===== src/rtl/booth_mul_arbiter_if.sv =====
// Bundles the requester, multiplier and result signals of booth_mul_arbiter.
// The slave modport is the arbiter's view; master is the surrounding system.
interface booth_mul_arbiter_if #(
  parameter int NUM_REQ = 4,
  parameter int IDW     = $clog2(NUM_REQ)
) ();
  logic [NUM_REQ-1:0]    req_valid;
  logic [NUM_REQ*16-1:0] req_a;
  logic [NUM_REQ*16-1:0] req_b;
  logic [NUM_REQ-1:0]    req_ready;
  logic [15:0]           mul_a;
  logic [15:0]           mul_b;
  logic [31:0]           mul_p;
  logic                  res_valid;
  logic [31:0]           res_data;
  logic [IDW-1:0]        res_id;
  logic                  res_ready;
  logic                  busy;

  modport master (
    output req_valid, req_a, req_b, mul_p, res_ready,
    input  req_ready, mul_a, mul_b, res_valid, res_data, res_id, busy
  );

  modport slave (
    input  req_valid, req_a, req_b, mul_p, res_ready,
    output req_ready, mul_a, mul_b, res_valid, res_data, res_id, busy
  );
endinterface


===== src/rtl/booth_mul_arbiter.sv =====
// Round-robin sharing of one external combinational Booth multiplier among
// NUM_REQ requesters, with an operand stage (S1) and a product stage (S2).
module booth_mul_arbiter #(
  parameter int NUM_REQ = 4,
  parameter int IDW     = $clog2(NUM_REQ)
) (
  input logic               clk,
  input logic               rst,
  booth_mul_arbiter_if.slave bus
);

  logic                s1_valid_q;
  logic [15:0]         s1_a_q;
  logic [15:0]         s1_b_q;
  logic [IDW-1:0]      s1_id_q;
  logic                s2_valid_q;
  logic [31:0]         s2_data_q;
  logic [IDW-1:0]      s2_id_q;
  logic [IDW-1:0]      rr_ptr_q;

  logic                s1_adv;
  logic                s2_adv;
  logic                any_req;
  logic                hs;
  logic [IDW-1:0]      grant;
  logic [NUM_REQ-1:0]  req_ready_d;

  assign s2_adv  = !s2_valid_q || bus.res_ready;
  assign s1_adv  = !s1_valid_q || s2_adv;
  assign any_req = |bus.req_valid;
  assign hs      = s1_adv && any_req;

  // First valid requester after rr_ptr, wrapping modulo NUM_REQ.
  always_comb begin
    int unsigned idx;
    logic        found;
    idx   = 0;
    found = 1'b0;
    grant = '0;
    for (int unsigned k = 1; k <= NUM_REQ; k++) begin
      idx = (32'(rr_ptr_q) + k) % NUM_REQ;
      if (!found && bus.req_valid[idx]) begin
        found = 1'b1;
        grant = IDW'(idx);
      end
    end
  end

  // Held low during reset so no requester sees an accept that cannot land.
  always_comb begin
    req_ready_d = '0;
    if (hs && !rst) req_ready_d[grant] = 1'b1;
  end

  always_ff @(posedge clk or posedge rst) begin
    if (rst) begin
      s1_valid_q <= 1'b0;
      s1_a_q     <= '0;
      s1_b_q     <= '0;
      s1_id_q    <= '0;
      s2_valid_q <= 1'b0;
      s2_data_q  <= '0;
      s2_id_q    <= '0;
      rr_ptr_q   <= IDW'(NUM_REQ - 1);
    end else begin
      if (hs) begin
        s1_valid_q <= 1'b1;
        s1_a_q     <= bus.req_a[16*grant +: 16];
        s1_b_q     <= bus.req_b[16*grant +: 16];
        s1_id_q    <= grant;
        rr_ptr_q   <= grant;
      end else if (s1_adv) begin
        s1_valid_q <= 1'b0;
      end
      if (s2_adv) begin
        s2_valid_q <= s1_valid_q;
        if (s1_valid_q) begin
          s2_data_q <= bus.mul_p;
          s2_id_q   <= s1_id_q;
        end
      end
    end
  end

  assign bus.req_ready = req_ready_d;
  assign bus.mul_a     = s1_a_q;
  assign bus.mul_b     = s1_b_q;
  assign bus.res_valid = s2_valid_q;
  assign bus.res_data  = s2_data_q;
  assign bus.res_id    = s2_id_q;
  assign bus.busy      = s1_valid_q || s2_valid_q;

endmodule


===== src/flat_wrapper.sv =====
// flat-port wrapper written by rule: the top's interface ports become plain ports
module booth_mul_arbiter_flat 
#(
  parameter int NUM_REQ = 4,
  parameter int IDW     = $clog2(NUM_REQ)
)
  (clk, rst, bus_req_valid, bus_req_a, bus_req_b, bus_mul_p, bus_res_ready, bus_req_ready, bus_mul_a, bus_mul_b, bus_res_valid, bus_res_data, bus_res_id, bus_busy);
  booth_mul_arbiter_if #(.NUM_REQ(NUM_REQ), .IDW(IDW)) bus_i ();
  input logic clk;
  input logic rst;
  input wire logic [$bits(bus_i.req_valid)-1:0] bus_req_valid;
  input wire logic [$bits(bus_i.req_a)-1:0] bus_req_a;
  input wire logic [$bits(bus_i.req_b)-1:0] bus_req_b;
  input wire logic [$bits(bus_i.mul_p)-1:0] bus_mul_p;
  input wire logic [$bits(bus_i.res_ready)-1:0] bus_res_ready;
  output wire logic [$bits(bus_i.req_ready)-1:0] bus_req_ready;
  output wire logic [$bits(bus_i.mul_a)-1:0] bus_mul_a;
  output wire logic [$bits(bus_i.mul_b)-1:0] bus_mul_b;
  output wire logic [$bits(bus_i.res_valid)-1:0] bus_res_valid;
  output wire logic [$bits(bus_i.res_data)-1:0] bus_res_data;
  output wire logic [$bits(bus_i.res_id)-1:0] bus_res_id;
  output wire logic [$bits(bus_i.busy)-1:0] bus_busy;
  assign bus_i.req_valid = bus_req_valid;
  assign bus_i.req_a = bus_req_a;
  assign bus_i.req_b = bus_req_b;
  assign bus_i.mul_p = bus_mul_p;
  assign bus_i.res_ready = bus_res_ready;
  assign bus_req_ready = bus_i.req_ready;
  assign bus_mul_a = bus_i.mul_a;
  assign bus_mul_b = bus_i.mul_b;
  assign bus_res_valid = bus_i.res_valid;
  assign bus_res_data = bus_i.res_data;
  assign bus_res_id = bus_i.res_id;
  assign bus_busy = bus_i.busy;
  booth_mul_arbiter #(.NUM_REQ(NUM_REQ), .IDW(IDW)) u_core (.clk(clk), .rst(rst), .bus(bus_i));
endmodule

===== config.mk =====
export PLATFORM = asap7
export DESIGN_NAME = booth_mul_arbiter_flat
export DESIGN_NICKNAME = d
export VERILOG_FILES = /design/src/rtl/booth_mul_arbiter_if.sv /design/src/rtl/booth_mul_arbiter.sv /design/src/flat_wrapper.sv
export SDC_FILE = /design/constraint.sdc
export NUM_CORES = 1
export LEC_CHECK = 0
export BUFFER_PORTS_ARGS = -buffer_cell BUFx2_ASAP7_75t_R
export CAP_MARGIN = 30
export CORE_MARGIN = 0.5
export CORE_UTILIZATION = 44
export CORNER = BC
export CTS_CLUSTER_SIZE = 20
export DETAILED_ROUTE_END_ITERATION = 12
export PLACE_DENSITY = 0.79
export SYNTH_ARGS = -nofsm -noshare
export SYNTH_HDL_FRONTEND = slang
export SYNTH_SLANG_ARGS = --single-unit

===== constraint.sdc =====
# times in ps, capacitances in fF
create_clock -name clk -period 215 [get_ports clk]
set_input_delay 10.75 -clock clk [delete_from_list [all_inputs] [get_ports clk]]
set_output_delay 10.75 -clock clk [all_outputs]
set_load 0.5 [all_outputs]

Yosys cells after proc, flatten, opt, wreduce, memory -nomap -nowiden
Index checks and enable logic that the tools add are counted.
Operators by class
  $add $sub $neg: 4
  $lt $le $gt $ge: 6
  shifts and indexed selects: 2
  multiplexer cells: 20
  reduce and logical (&&, ||, !) cells: 18
Operator list (number)
  $shiftx A64 B7 Y16: 2
  $lt A2 B3 Y1 const B: 5
  $mux W1: 10
  $bmux W1 S2: 4
  $mux W2: 4
  $logic_and A1 B1 Y1: 6
  $logic_not A1 Y1: 6
  $add A2 B1 Y2 const B: 2
  $add A2 B2 Y2 const B: 2
  $mux W4: 1
  $reduce_or A4 Y1: 1
  $logic_or A1 B1 Y1: 3
  $demux W1 S2: 1
  $ge A2 B1 Y1 const B: 1
  $reduce_and A2 Y1: 1
  $reduce_bool A2 Y1: 1
Storage, ports and cells
  register bits after elaboration: 72
  output and inout bits: 72
  word-level logic and storage cells: 58

Depth between registers and ports, before layout
Gate-level depths: netlist of run 1.
  word-level depth: 18
  depth in mapped cells: 8
  depth with buffers taken out: 6

Least setup slack after synthesis of run 1
Ideal clock, no wire load.
  path type: input -> output
  start: input rst
  end: output bus_req_ready[2]
  arrival time: 222.3 ps
  required time: 204.2 ps
  path slack: -18.0 ps
  stages: 2
  cell sequence: INVx1 > AND4x1
On the way
  word-level cells in the longest chain between the ends: 3
Ends and longest elaborated chain
  start: declaration: RTL line flat_wrapper.sv:10  | input logic rst;
  $logic_not A1 Y1: RTL line booth_mul_arbiter.sv:52  | if (hs && !rst) req_ready_d[grant] = 1'b1;
  $logic_and A1 B1 Y1: RTL line booth_mul_arbiter.sv:52
  $mux W4: RTL line booth_mul_arbiter.sv:52
  end: declaration: RTL line flat_wrapper.sv:16  | output wire logic [$bits(bus_i.req_ready)-1:0] bus_req_ready;
No other way between the ends.

Worst setup path after layout of run 1
  start: register u_core.rr_ptr_q[0]
  end: output bus_req_ready[1]
On the way
  word-level cells in the longest chain between the ends: 18
  elaborated cells on any way between the ends: 31
  classes of those cells: add/sub (4); order compare (2); mux (18); reduce/logical (7)
Ends and longest elaborated chain
  start: declaration: RTL line booth_mul_arbiter.sv:19  | logic [IDW-1:0] rr_ptr_q;
  start signal: assignment: RTL line booth_mul_arbiter.sv:64  | rr_ptr_q <= IDW'(NUM_REQ - 1);
  start signal: assignment: RTL line booth_mul_arbiter.sv:71  | rr_ptr_q <= grant;
  $add A2 B1 Y2: RTL line booth_mul_arbiter.sv:41  | idx = (32'(rr_ptr_q) + k) % NUM_REQ;
  $bmux W1 S2: RTL line booth_mul_arbiter.sv:42  | if (!found && bus.req_valid[idx]) begin
  $mux W1 (not written as such): RTL line booth_mul_arbiter.sv:42
  $mux W1: RTL line booth_mul_arbiter.sv:42
  $logic_not A1 Y1: RTL line booth_mul_arbiter.sv:42
  $logic_and A1 B1 Y1: RTL line booth_mul_arbiter.sv:42
  $mux W1: RTL line booth_mul_arbiter.sv:42
  $logic_not A1 Y1: RTL line booth_mul_arbiter.sv:42
  [... 2 more ...]
  $logic_not A1 Y1: RTL line booth_mul_arbiter.sv:42
  $logic_and A1 B1 Y1: RTL line booth_mul_arbiter.sv:42
  $mux W2 (*): RTL line booth_mul_arbiter.sv:42
  $lt A2 B3 Y1 (not written as such) or $ge A2 B1 Y1 (tied branches): RTL line booth_mul_arbiter.sv:52
  $logic_and A1 B1 Y1 (not written as such): RTL line booth_mul_arbiter.sv:52
  $mux W1 (not written as such): RTL line booth_mul_arbiter.sv:52
  $demux W1 S2 (*): RTL line booth_mul_arbiter.sv:52
  $mux W4 (*): RTL line booth_mul_arbiter.sv:52
Every way passes the cells marked *; elsewhere a longest branch is shown, timed or not. The select of a mux whose other input is x is not followed.

==> flow_metrics.py, run 1 <==
metrics = {
    "run_status": {
        "status": "finished, violations left",
        "violations": "negative setup slack",
    },
    "timing": {
        "rsz0062_at_grt": "yes",
        "tns_ps": -46.2,
        "fmax_mhz": 4550,
        "slew_violations": 0,
        "tightestPinTransition_ps": 99.9,
        "holdWs_ps": 2.32,
        "fin_skew_ps": 3.06,
        "finalCriticalPeriod_ps": 220,
        "relSlewSlack": 0.688,
        "setup_violations": 14,
        "finalHoldViolations": 0,
        "fin_ws_ps": -4.75,
        "post-route-period-util": 1.02,
    },
    "route": {
        "dr_wl_m3_um": 905,
        "routed_wl_um": 1850,
        "num_vias": 6620,
        "drc": 0,
        "vias_per_cell": 6.30,
        "drtAntennaViolNets": 0,
        "wl_m4_um": 264,
        "firstDrtPassIters": 4,
        "wl_m2_um": 576,
        "drt_iter0_drc": 113,
        "wl_per_cell_um": 1.76,
    },
    "clock_tree": {
        "h-tree-depth": 3,
        "cts_made_buffers": 9,
        "clk_pin_slew_worst_paths_ps": 18,
        "cts_tree": "built",
        "cts_root_buf": "BUFx4",
        "cts_sinks": 72,
        "clk_latency_ps": 46,
        "clock_path_buffers": 2,
    },
    "critical_path": {
        "reg2regPathDepth": 8,
        "cp-start-kind": "flip-flop",
        "cp_slowest_stage_delay_ps": 47,
        "cp.arrival_ps": 209,
        "path_class": "flip-flop to primary output",
        "worstPathRequired_ps": 204,
        "worstSetupEndpointType": "primary output",
        "rr_startpoint": "u_core.rr_ptr_q[0]",
        "rr_endpoint": "u_core.bus.mul_a[9]",
        "crit_family": "compound AO/OA/AOI/OAI gates",
        "rrSetupSlack_ps": -4,
        "crit_slowest_cell": "DFFASRHQNx1",
        "timing.critical_path.buf_inv": 3,
        "cp_common_cell": "BUFx3",
        "crit_fanout": 4,
        "path_cells": "BUFx3, AO221x1, OA211x2, OR4x1, INVx1, BUFx3",
    },
    "yosys": {
        "syn-instance-count": 474,
        "ys_warn_count": 1,
        "synth-seq-cells": 72,
        "yosysUniqueCellTypes": 25,
        "synthesis.area_um2": 63.1,
        "yosysSeqAreaShare": 0.432,
        "avgSynthCellArea_um2": 0.133,
    },
    "power": {
        "p_leak_nw": 54.3,
        "peakVddDrop_uv": 5620,
        "pwr_density_cell_nw_per_um2": 20200,
    },
    "placed_design": {
        "port_buffers": 238,
        "dp.cells": 856,
        "hpwl_um": 1180,
        "place_ws_ps": 11.5,
        "place.gp.congestion": 0.576,
        "place_area_um2": 85.2,
    },
    "global_route": {
        "grt_use_total": 0.133,
        "grt.overflow.total": 0,
        "grt_max_degree": 47,
        "grt_pass1_wl_um": 2860,
        "first_global_vias": 6365,
    },
    "hold_path": {
        "hold_class": "input pin to flip-flop",
        "min_to": "u_core.bus.res_data[20]",
        "holdCritStartpoint": "bus_mul_p[20]",
        "whs_path_depth": 4,
    },
    "finish": {
        "final_common_cell": "BUFx2",
        "stdcell_area_um2": 101,
        "n_antenna_cell": 0,
        "final_cell_mix": "BUFx2 (403), INVx1 (75), DFFASRHQNx1 (72), TIEHIx1 (72), AO21x1 (57)",
        "fill_cells": 639,
        "fin_cells": 1051,
        "drive_above_1_share": 0.615,
        "nNetsFinal": 1125,
        "syn_to_final_growth_pct": 60.3,
    },
    "floorplan": {
        "dieWidth_um": 13.0,
        "design.die.area_um2": 168,
        "fp.dieH_um": 13.0,
        "initial_utilization": 0.445,
        "core-area_um2": 142,
        "num_io_pins": 239,
        "rows": 44,
    },
    "flow_run": {
        "maxCapViolCount": 0,
    },
}
==> logic make-up (layout without fill, tap and decap cells) <==
family,after synthesis,in the layout,share of synthesized area
other cells,1,72,0.000693
flops,72,72,0.432
simple gates,114,114,0.169
compound gates,176,176,0.298
buf+inv,111,529,0.100
==> cell type report <==
| class | instances | area [µm²] | share of cell area |
|---|---|---|---|
| repair buffers | 437 | 33.3 | 0.330 |
| multi-input cells | 290 | 29.5 | 0.291 |
| flip-flops and latches | 72 | 27.3 | 0.270 |
| inverters | 76 | 3.34 | 0.0330 |
| tie cells | 72 | 3.15 | 0.0311 |
| well taps | 88 | 2.57 | 0.0254 |
| clock buffers | 13 | 1.79 | 0.0177 |
| clock inverters | 3 | 0.233 | 0.00231 |
==> Yosys cell counts <==
cell type	number	area, µm²
NAND2x1	26	2.27
BUFx3	5	0.437
OA211x2	2	0.233
AND2x2	54	4.72
NOR2x1	2	0.175
AND3x1	1	0.0875
OR3x1	1	0.0875
OA21x2	56	5.72
DFFASRHQNx1	72	27.3
OAI21x1	13	1.52
TIEHIx1	1	0.0437
AND2x4	11	1.60
OR2x2	15	1.31
AO32x1	11	1.28
BUFx2	26	1.90
BUFx4f	1	0.117
AND4x1	2	0.204
BUFx6f	2	0.292
AOI221x1	1	0.204
BUFx12f	1	0.262
AOI21x1	14	1.63
AO21x1	57	4.99
OR4x1	2	0.204
AO221x1	22	3.21
INVx1	76	3.32
==> worst reg2reg max path, stage by stage (launching register included) <==
cell and delay, ps:
DFFASRHQNx1 47, BUFx3 20, AO221x1 20, OA211x2 30
BUFx3 17, NOR2x1 17, BUFx10 23, OA21x2 19
AO221x1 14
==> registers in the layout (all words and copies together), names as in the netlist <==
name / count
u_core.bus.mul_a: 16
u_core.s1_id_q: 2
u_core.bus.res_valid: 1
u_core.bus.res_id: 2
u_core.bus.res_data: 32
u_core.rr_ptr_q: 2
u_core.s1_valid_q: 1
u_core.bus.mul_b: 16
==> repair_timing <==
item	4_1_cts	5_1_grt
pin swaps	6	2
gates resized for setup	12	10
hold buffers	163	6
hold endpoints to repair	90	6
setup endpoints to repair	4	25
setup buffers	8	0
cloned	0	2
==> where the power goes <==
part | switching, mW | leakage, nW | internal (mW)
Clock | 0.181 | 1.69 | 0.222
Sequential | 0.0475 | 8.63 | 0.603
Combinational | 0.430 | 44.0 | 0.556
Total | 0.658 | 54.3 | 1.38
==> per-stage QoR <==
stage / power [mW] / utilization
after floorplan: 1.25 / -
after global placement: 1.49 / 0.601
after detailed placement: 1.50 / 0.601
after CTS: 2.00 / 0.706
after global routing: 2.10 / 0.714
final: 2.04 / 0.714
==> worst max-delay path by stage <==
stage	start	to	slack, ps	cells past startpoint
floorplan	u_core.rr_ptr_q[0]	u_core.bus.mul_a[11]	16	8
global placement	u_core.rr_ptr_q[0]	u_core.bus.mul_b[9]	15	7
detailed placement	u_core.rr_ptr_q[0]	u_core.bus.mul_b[9]	12	7
CTS	u_core.rr_ptr_q[0]	bus_req_ready[0]	-7	6
global route	u_core.rr_ptr_q[0]	bus_req_ready[0]	-12	6
finish	u_core.rr_ptr_q[0]	bus_req_ready[1]	-5	6
==> metal layers <==
layer	share of wire	GRT usage
M7	0	0
M6	0.00054	0
M5	0.054	0.0518
M4	0.14	0.0511
M3	0.49	0.271
M2	0.31	0.279
Note: power is estimated with default switching activity, not from simulation.
==> run 2: changes to the inputs <==
--- a/config.mk
+++ b/config.mk
@@ -5,14 +5,15 @@
 export SDC_FILE = /design/constraint.sdc
 export NUM_CORES = 1
 export LEC_CHECK = 0
+export ABC_AREA = 1
 export BUFFER_PORTS_ARGS = -buffer_cell BUFx2_ASAP7_75t_R
 export CAP_MARGIN = 30
 export CORE_MARGIN = 0.5
-export CORE_UTILIZATION = 44
+export CORE_UTILIZATION = 45
 export CORNER = BC
 export CTS_CLUSTER_SIZE = 20
 export DETAILED_ROUTE_END_ITERATION = 12
-export PLACE_DENSITY = 0.79
+export PLACE_DENSITY = 0.78
 export SYNTH_ARGS = -nofsm -noshare
 export SYNTH_HDL_FRONTEND = slang
 export SYNTH_SLANG_ARGS = --single-unit
==> flow_metrics.py, run 2 <==
metrics = {
    "run_status": {
        "status": "finished, violations left",
        "violations": "negative setup slack",
    },
    "yosys": {
        "synthTopCellsByArea": "DFFASRHQNx1 (35%), OAI21x1 (19%), NOR2x1 (10%)",
        "synthTopCellsByCount": "OAI21x1 (125), NOR2x1 (91), INVx1 (89)",
        "yosysUniqueCellTypes": 24,
        "yosysSeqAreaShare": 0.354,
        "ys_warn_count": 1,
        "synthXorXnorAreaFrac": 0.00227,
        "yosysMostFrequentCell": "OAI21x1",
        "synth_fa_ha_area_frac": 0,
        "async_flop_share": 1.00,
        "synthesis.area_um2": 77.1,
        "syn-instance-count": 627,
        "synthSimpleGateAreaFrac": 0.261,
        "avgSynthCellArea_um2": 0.123,
        "synth_comb_area_leader": "compound AO/OA/AOI/OAI gates",
        "yosysTopAreaCellShare": 0.354,
        "synth_top_area_cell": "DFFASRHQNx1",
        "ys.flop_type": "DFFASRHQNx1",
        "synth-seq-cells": 72,
        "synth-compound-area-share": 0.289,
    },
    "power": {
        "pwr_density_cell_nw_per_um2": 38800,
        "power_frac_seq": 0.149,
        "finalPower_mw": 5.26,
        "p_comb_frac": 0.772,
        "power_frac_clock": 0.078,
        "netSwitchingFraction": 0.462,
        "p_leak_nw": 75.0,
        "peakVddDrop_uv": 19000,
        "p_int_mw": 2.83,
        "netSwitchingPower_mw": 2.43,
    },
    "critical_path": {
        "reg2regPathDepth": 15,
        "rr_startpoint": "u_core.rr_ptr_q[0]",
        "timing.critical_path.buf_inv": 6,
        "cp_common_cell": "BUFx3",
        "crit_family": "buffers and inverters",
        "worstPathRequired_ps": 204,
        "cp.arrival_ps": 281,
        "path_cells": "BUFx6f, XOR2x1, INVx2, NAND2x2, NAND2x2, BUFx3, BUFx3, AOI211x1, NOR2x1, BUFx3, AND3x1, BUFx3",
        "worstSetupEndpointType": "primary output",
        "rr_endpoint": "u_core.bus.mul_a[13]",
        "worstSetupStartpoint": "u_core.rr_ptr_q[0]",
        "crit_fanout": 8,
        "rrSetupSlack_ps": -69,
        "path_class": "flip-flop to primary output",
        "crit_slowest_cell": "DFFASRHQNx1",
        "cp-start-kind": "flip-flop",
        "cp_slowest_stage_delay_ps": 45,
    },
    "finish": {
        "drive_above_1_share": 0.558,
        "register_area_um2": 27.3,
        "multi_input_area_um2": 42.9,
        "final_common_cell": "BUFx2",
        "largest_reg_flops": 32,
        "fin_cells": 1441,
        "stdcell_area_um2": 136,
        "final_cell_mix": "BUFx2 (589), OAI21x1 (125), NOR2x1 (88)",
        "syn_to_final_growth_pct": 75.7,
        "fill_cells": 709,
        "n_antenna_cell": 0,
        "nNetsFinal": 1507,
    },
    "route": {
        "vias_per_cell": 6.07,
        "drt_iter0_drc": 136,
        "wl_m2_um": 744,
        "firstDrtPassIters": 4,
        "dr.max_layer_used": "M5",
        "wl_per_cell_um": 1.83,
        "num_vias": 8748,
        "dr_wl_m3_um": 1410,
        "drc": 0,
        "routed_wl_um": 2630,
        "drtAntennaViolNets": 0,
        "wl_m4_um": 273,
    },
    "flow_run": {
        "maxCapViolCount": 0,
    },
    "hold_path": {
        "min_to": "u_core.bus.mul_b[6]",
        "holdCritStartpoint": "bus_req_b[22]",
        "hold_class": "input pin to flip-flop",
        "whs_path_depth": 6,
    },
    "clock_tree": {
        "cts_made_buffers": 9,
        "clk_latency_ps": 48,
        "clk_pin_slew_worst_paths_ps": 20,
        "cts_sinks": 72,
        "cts_tree": "built",
        "cts_root_buf": "BUFx4",
        "h-tree-depth": 3,
        "clock_path_buffers": 2,
    },
    "placed_design": {
        "hpwl_um": 1440,
        "place.gp.congestion": 0.586,
        "place_ws_ps": -36.6,
        "port_buffers": 238,
        "dp.cells": 1050,
        "place_area_um2": 103,
    },
    "timing": {
        "tightestPinTransition_ps": 90.6,
        "fin_ws_ps": -77.2,
        "post-route-period-util": 1.36,
        "finalHoldViolations": 0,
        "rsz0062_at_grt": "yes",
        "setup_violations": 39,
        "relSlewSlack": 0.717,
        "fmax_mhz": 3420,
        "finalCriticalPeriod_ps": 292,
        "tns_ps": -2484,
        "fin_skew_ps": 3.35,
        "slew_violations": 0,
    },
    "global_route": {
        "grt_pass1_wl_um": 3520,
        "grt_use_total": 0.139,
        "grt_max_degree": 73,
        "first_global_vias": 7912,
        "grt.overflow.total": 0,
    },
    "floorplan": {
        "fp.dieH_um": 14.1,
        "design.die.area_um2": 199,
        "dieWidth_um": 14.1,
        "rows": 48,
        "core-area_um2": 169,
        "initial_utilization": 0.457,
        "num_io_pins": 239,
    },
}
## run 2: area by class of cell
class / count / share of cell area
Clock buffer: 12 / 0.0119
Clock inverter: 4 / 0.00280
Inverter: 92 / 0.0303
Multi-Input combinational cell: 424 / 0.317
Sequential cell: 72 / 0.201
Tap cell: 96 / 0.0207
Tie cell: 72 / 0.0232
Timing Repair Buffer: 669 / 0.393
## run 2: power groups by stage
stage	Clock [mW]	Combinational, mW	Sequential [mW]
final	0.413	4.06	0.786
after global routing	0.431	4.18	0.794
after detailed placement	0	3.28	0.795
after global placement	0	3.26	0.792
after CTS	0.412	3.84	0.782
after floorplan	0	2.54	0.790
## run 2: through the flow
step	util	hold slack [ps]
2_1_floorplan	-	6.41
3_3_place_gp	0.614	20.2
3_5_place_dp	0.614	20.3
4_1_cts	0.742	-15.8
5_1_grt	0.804	0.0385
6_report	0.804	1.04
## run 2: per-layer routing
| layer | up-vias | global-route usage |
|---|---|---|
| M1 | 3319 | - |
| M2 | 4481 | 0.280 |
| M3 | 727 | 0.309 |
| M4 | 221 | 0.0281 |
| M5 | 0 | 0.0586 |
| M6 | 0 | 0 |
| M7 | - | 0 |
## run 2: cells by family (layout without fill, tap and decap cells)
group           after synthesis  in the layout
xor+xnor                      1              1
buf+inv                     130            777
other cells                   1             72
flops                        72             72
simple gates                220            220
compound gates              203            203
## run 2: worst register-to-register path, stage by stage, from the launching register on
cell and delay (ps):
DFFASRHQNx1 45, BUFx6f 18, XOR2x1 26, INVx2 15, NAND2x2 15, NAND2x2 10, BUFx3 16, BUFx3 13
AOI211x1 16, BUFx3 19, BUFx12f 18, BUFx12f 17, OAI21x1 8, NAND2x1 13, AOI21x1 11, NAND2x1 11
## run 2: how the worst max path moves through the flow
stage | to | slack (ps) | cells past startpoint
after floorplan | u_core.bus.mul_a[0] | -42 | 12
after global placement | bus_req_ready[1] | -31 | 13
after detailed placement | u_core.bus.mul_a[11] | -37 | 12
after CTS | bus_req_ready[1] | -75 | 13
after global routing | bus_req_ready[1] | -88 | 12
final | bus_req_ready[3] | -77 | 12
## run 2: timing repair
item / 4_1_cts / 5_1_grt
setup buffers: 14 / 5
setup endpoints to repair: 39 / 40
cloned: 5 / 0
hold buffers: 218 / 136
endpoints found under the hold margin: 136 / 32
pin swaps: 43 / 17
resized for setup: 43 / 8
==> run 3: changes to the inputs <==
--- a/config.mk
+++ b/config.mk
@@ -14,6 +14,7 @@
 export CTS_CLUSTER_SIZE = 20
 export DETAILED_ROUTE_END_ITERATION = 12
 export PLACE_DENSITY = 0.78
+export SLEW_MARGIN = 20
 export SYNTH_ARGS = -nofsm -noshare
 export SYNTH_HDL_FRONTEND = slang
 export SYNTH_SLANG_ARGS = --single-unit
==> constraint.sdc (replaced) <==
# times in ps, capacitances in fF
create_clock -name clk -period 215 [get_ports clk]
set_input_delay 10.75 -clock clk [delete_from_list [all_inputs] [get_ports clk]]
set_output_delay 10.75 -clock clk [all_outputs]
set_load 10 [all_outputs]
==> flow_metrics.py, run 3 (synthesis gave the netlist of run 2 again) <==
metrics = {
    "floorplan": {
        "core-area_um2": 169,
        "fp.dieH_um": 14.1,
        "design.die.area_um2": 199,
        "rows": 48,
        "initial_utilization": 0.457,
        "num_io_pins": 239,
        "dieWidth_um": 14.1,
    },
    "global_route": {
        "grt.overflow.total": 0,
        "grt_max_degree": 73,
        "first_global_vias": 7820,
        "grt_use_total": 0.139,
        "grt_pass1_wl_um": 3510,
    },
    "placed_design": {
        "place.gp.congestion": 0.567,
        "port_buffers": 238,
        "place_area_um2": 105,
        "hpwl_um": 1430,
    },
    "critical_path": {
        "cp.arrival_ps": 278,
        "cp-start-kind": "flip-flop",
        "worstPathRequired_ps": 204,
        "rr_startpoint": "u_core.rr_ptr_q[0]",
        "worstSetupStartpoint": "u_core.rr_ptr_q[0]",
        "path_class": "flip-flop to primary output",
        "worstSetupEndpointType": "primary output",
        "endpoint": "bus_req_ready[1]",
        "reg2regPathDepth": 13,
        "crit_fanout": 5,
        "rrSetupSlack_ps": -57,
        "rr_endpoint": "u_core.bus.mul_a[2]",
    },
    "power": {
        "pwr_density_cell_nw_per_um2": 42400,
        "peakVddDrop_uv": 16800,
        "p_leak_nw": 75.1,
    },
    "clock_tree": {
        "cts_tree": "built",
        "cts_root_buf": "BUFx4",
        "cts_sinks": 72,
        "clock_path_buffers": 2,
        "clk_latency_ps": 48,
        "clk_pin_slew_worst_paths_ps": 20,
        "cts_made_buffers": 9,
        "h-tree-depth": 3,
    },
    "route": {
        "drtAntennaViolNets": 0,
        "drc": 0,
        "firstDrtPassIters": 4,
        "drt_iter0_drc": 123,
        "wl_per_cell_um": 1.78,
        "routed_wl_um": 2570,
        "vias_per_cell": 6.00,
        "num_vias": 8676,
    },
    "finish": {
        "largest_reg_flops": 32,
        "drive_above_1_share": 0.564,
        "final_cell_mix": "BUFx2 (589), OAI21x1 (125), INVx1 (87)",
        "nNetsFinal": 1512,
        "stdcell_area_um2": 136,
        "n_antenna_cell": 0,
        "syn_to_final_growth_pct": 76.1,
        "final_common_cell": "BUFx2",
    },
    "timing": {
        "fin_skew_ps": 3.13,
        "finalHoldViolations": 0,
        "holdWs_ps": 1.23,
        "finalCriticalPeriod_ps": 288,
        "post-route-period-util": 1.34,
        "relSlewSlack": 0.721,
        "fin_ws_ps": -73.3,
        "fmax_mhz": 3470,
        "setup_violations": 40,
        "tightestPinTransition_ps": 89.3,
        "rsz0062_at_grt": "yes",
        "slew_violations": 0,
    },
    "flow_run": {
        "maxCapViolCount": 0,
    },
    "run_status": {
        "status": "finished, violations left",
        "violations": "negative setup slack",
    },
    "hold_path": {
        "hold_class": "input pin to flip-flop",
    },
}
run 3: worst min path at each step:
stage / cells past startpoint / slack, ps / from / to
floorplan: 1 / 6 / bus_res_ready / u_core.bus.res_valid
global placement: 2 / 20 / bus_res_ready / u_core.bus.res_valid
detailed placement: 2 / 20 / bus_res_ready / u_core.bus.res_valid
CTS: 5 / -16 / bus_req_a[27] / u_core.bus.mul_a[11]
global route: 5 / -0.4 / bus_req_b[54] / u_core.bus.mul_b[6]
finish: 6 / 1 / bus_req_a[23] / u_core.bus.mul_a[7]
run 3: cell type report:
type	instances	area, µm²
inverters	92	4.14
well taps	96	2.80
multi-input cells	424	43.2
repair buffers	674	53.5
fillers	703	32.9
flip-flops and latches	72	27.3
tie cells	72	3.15
clock buffers	11	1.22
clock inverters	5	0.467
run 3: worst max-delay path: stages (launching register included):
cell and delay (ps):
DFFASRHQNx1 48, BUFx6f 19, XOR2x1 22, INVx2 14
NAND2x2 9, NAND2x2 13, NOR2x2 13, NAND3x2 12
OAI21x1 13, BUFx6f 17, INVx4 6, AND3x2 20
BUFx6f 16
run 3: stage by stage:
| step | setup TNS, ps | worst slack (ps) | instances | utilization | total power [mW] |
|---|---|---|---|---|---|
| after floorplan | -1604 | -44.9 | 698 | - | 3.87 |
| after global placement | -1213 | -35.5 | 1060 | 0.623 | 4.79 |
| after detailed placement | -1295 | -37.1 | 1060 | 0.623 | 4.81 |
| after CTS | -1788 | -73.1 | 1309 | 0.744 | 5.54 |
| after global routing | -2344 | -82.9 | 1446 | 0.805 | 5.92 |
| final | -2009 | -73.3 | 1446 | 0.805 | 5.76 |
run 3: power by group:
part	switching (mW)	internal, mW	total [mW]
Sequential	0.101	0.687	0.788
Combinational	2.66	1.95	4.61
Clock	0.208	0.153	0.361
Total	2.97	2.79	5.76
run 3: metal layers:
layer	vias up	global-route usage	routed length, µm
M6	0	0	3
M7	-	0	0
M1	3330	-	-
M4	203	0.0318	277
M5	2	0.0477	162
M3	659	0.308	1390
M2	4482	0.287	733
run 3: timing repair:
| item | in CTS | in global routing |
|---|---|---|
| setup endpoints to repair | 39 | 40 |
| hold endpoints to repair | 136 | 32 |
| setup buffers | 11 | 4 |
| cloned | 2 | 0 |
| pin swaps | 20 | 8 |
| resized for setup | 34 | 10 |
| hold buffers | 220 | 133 |
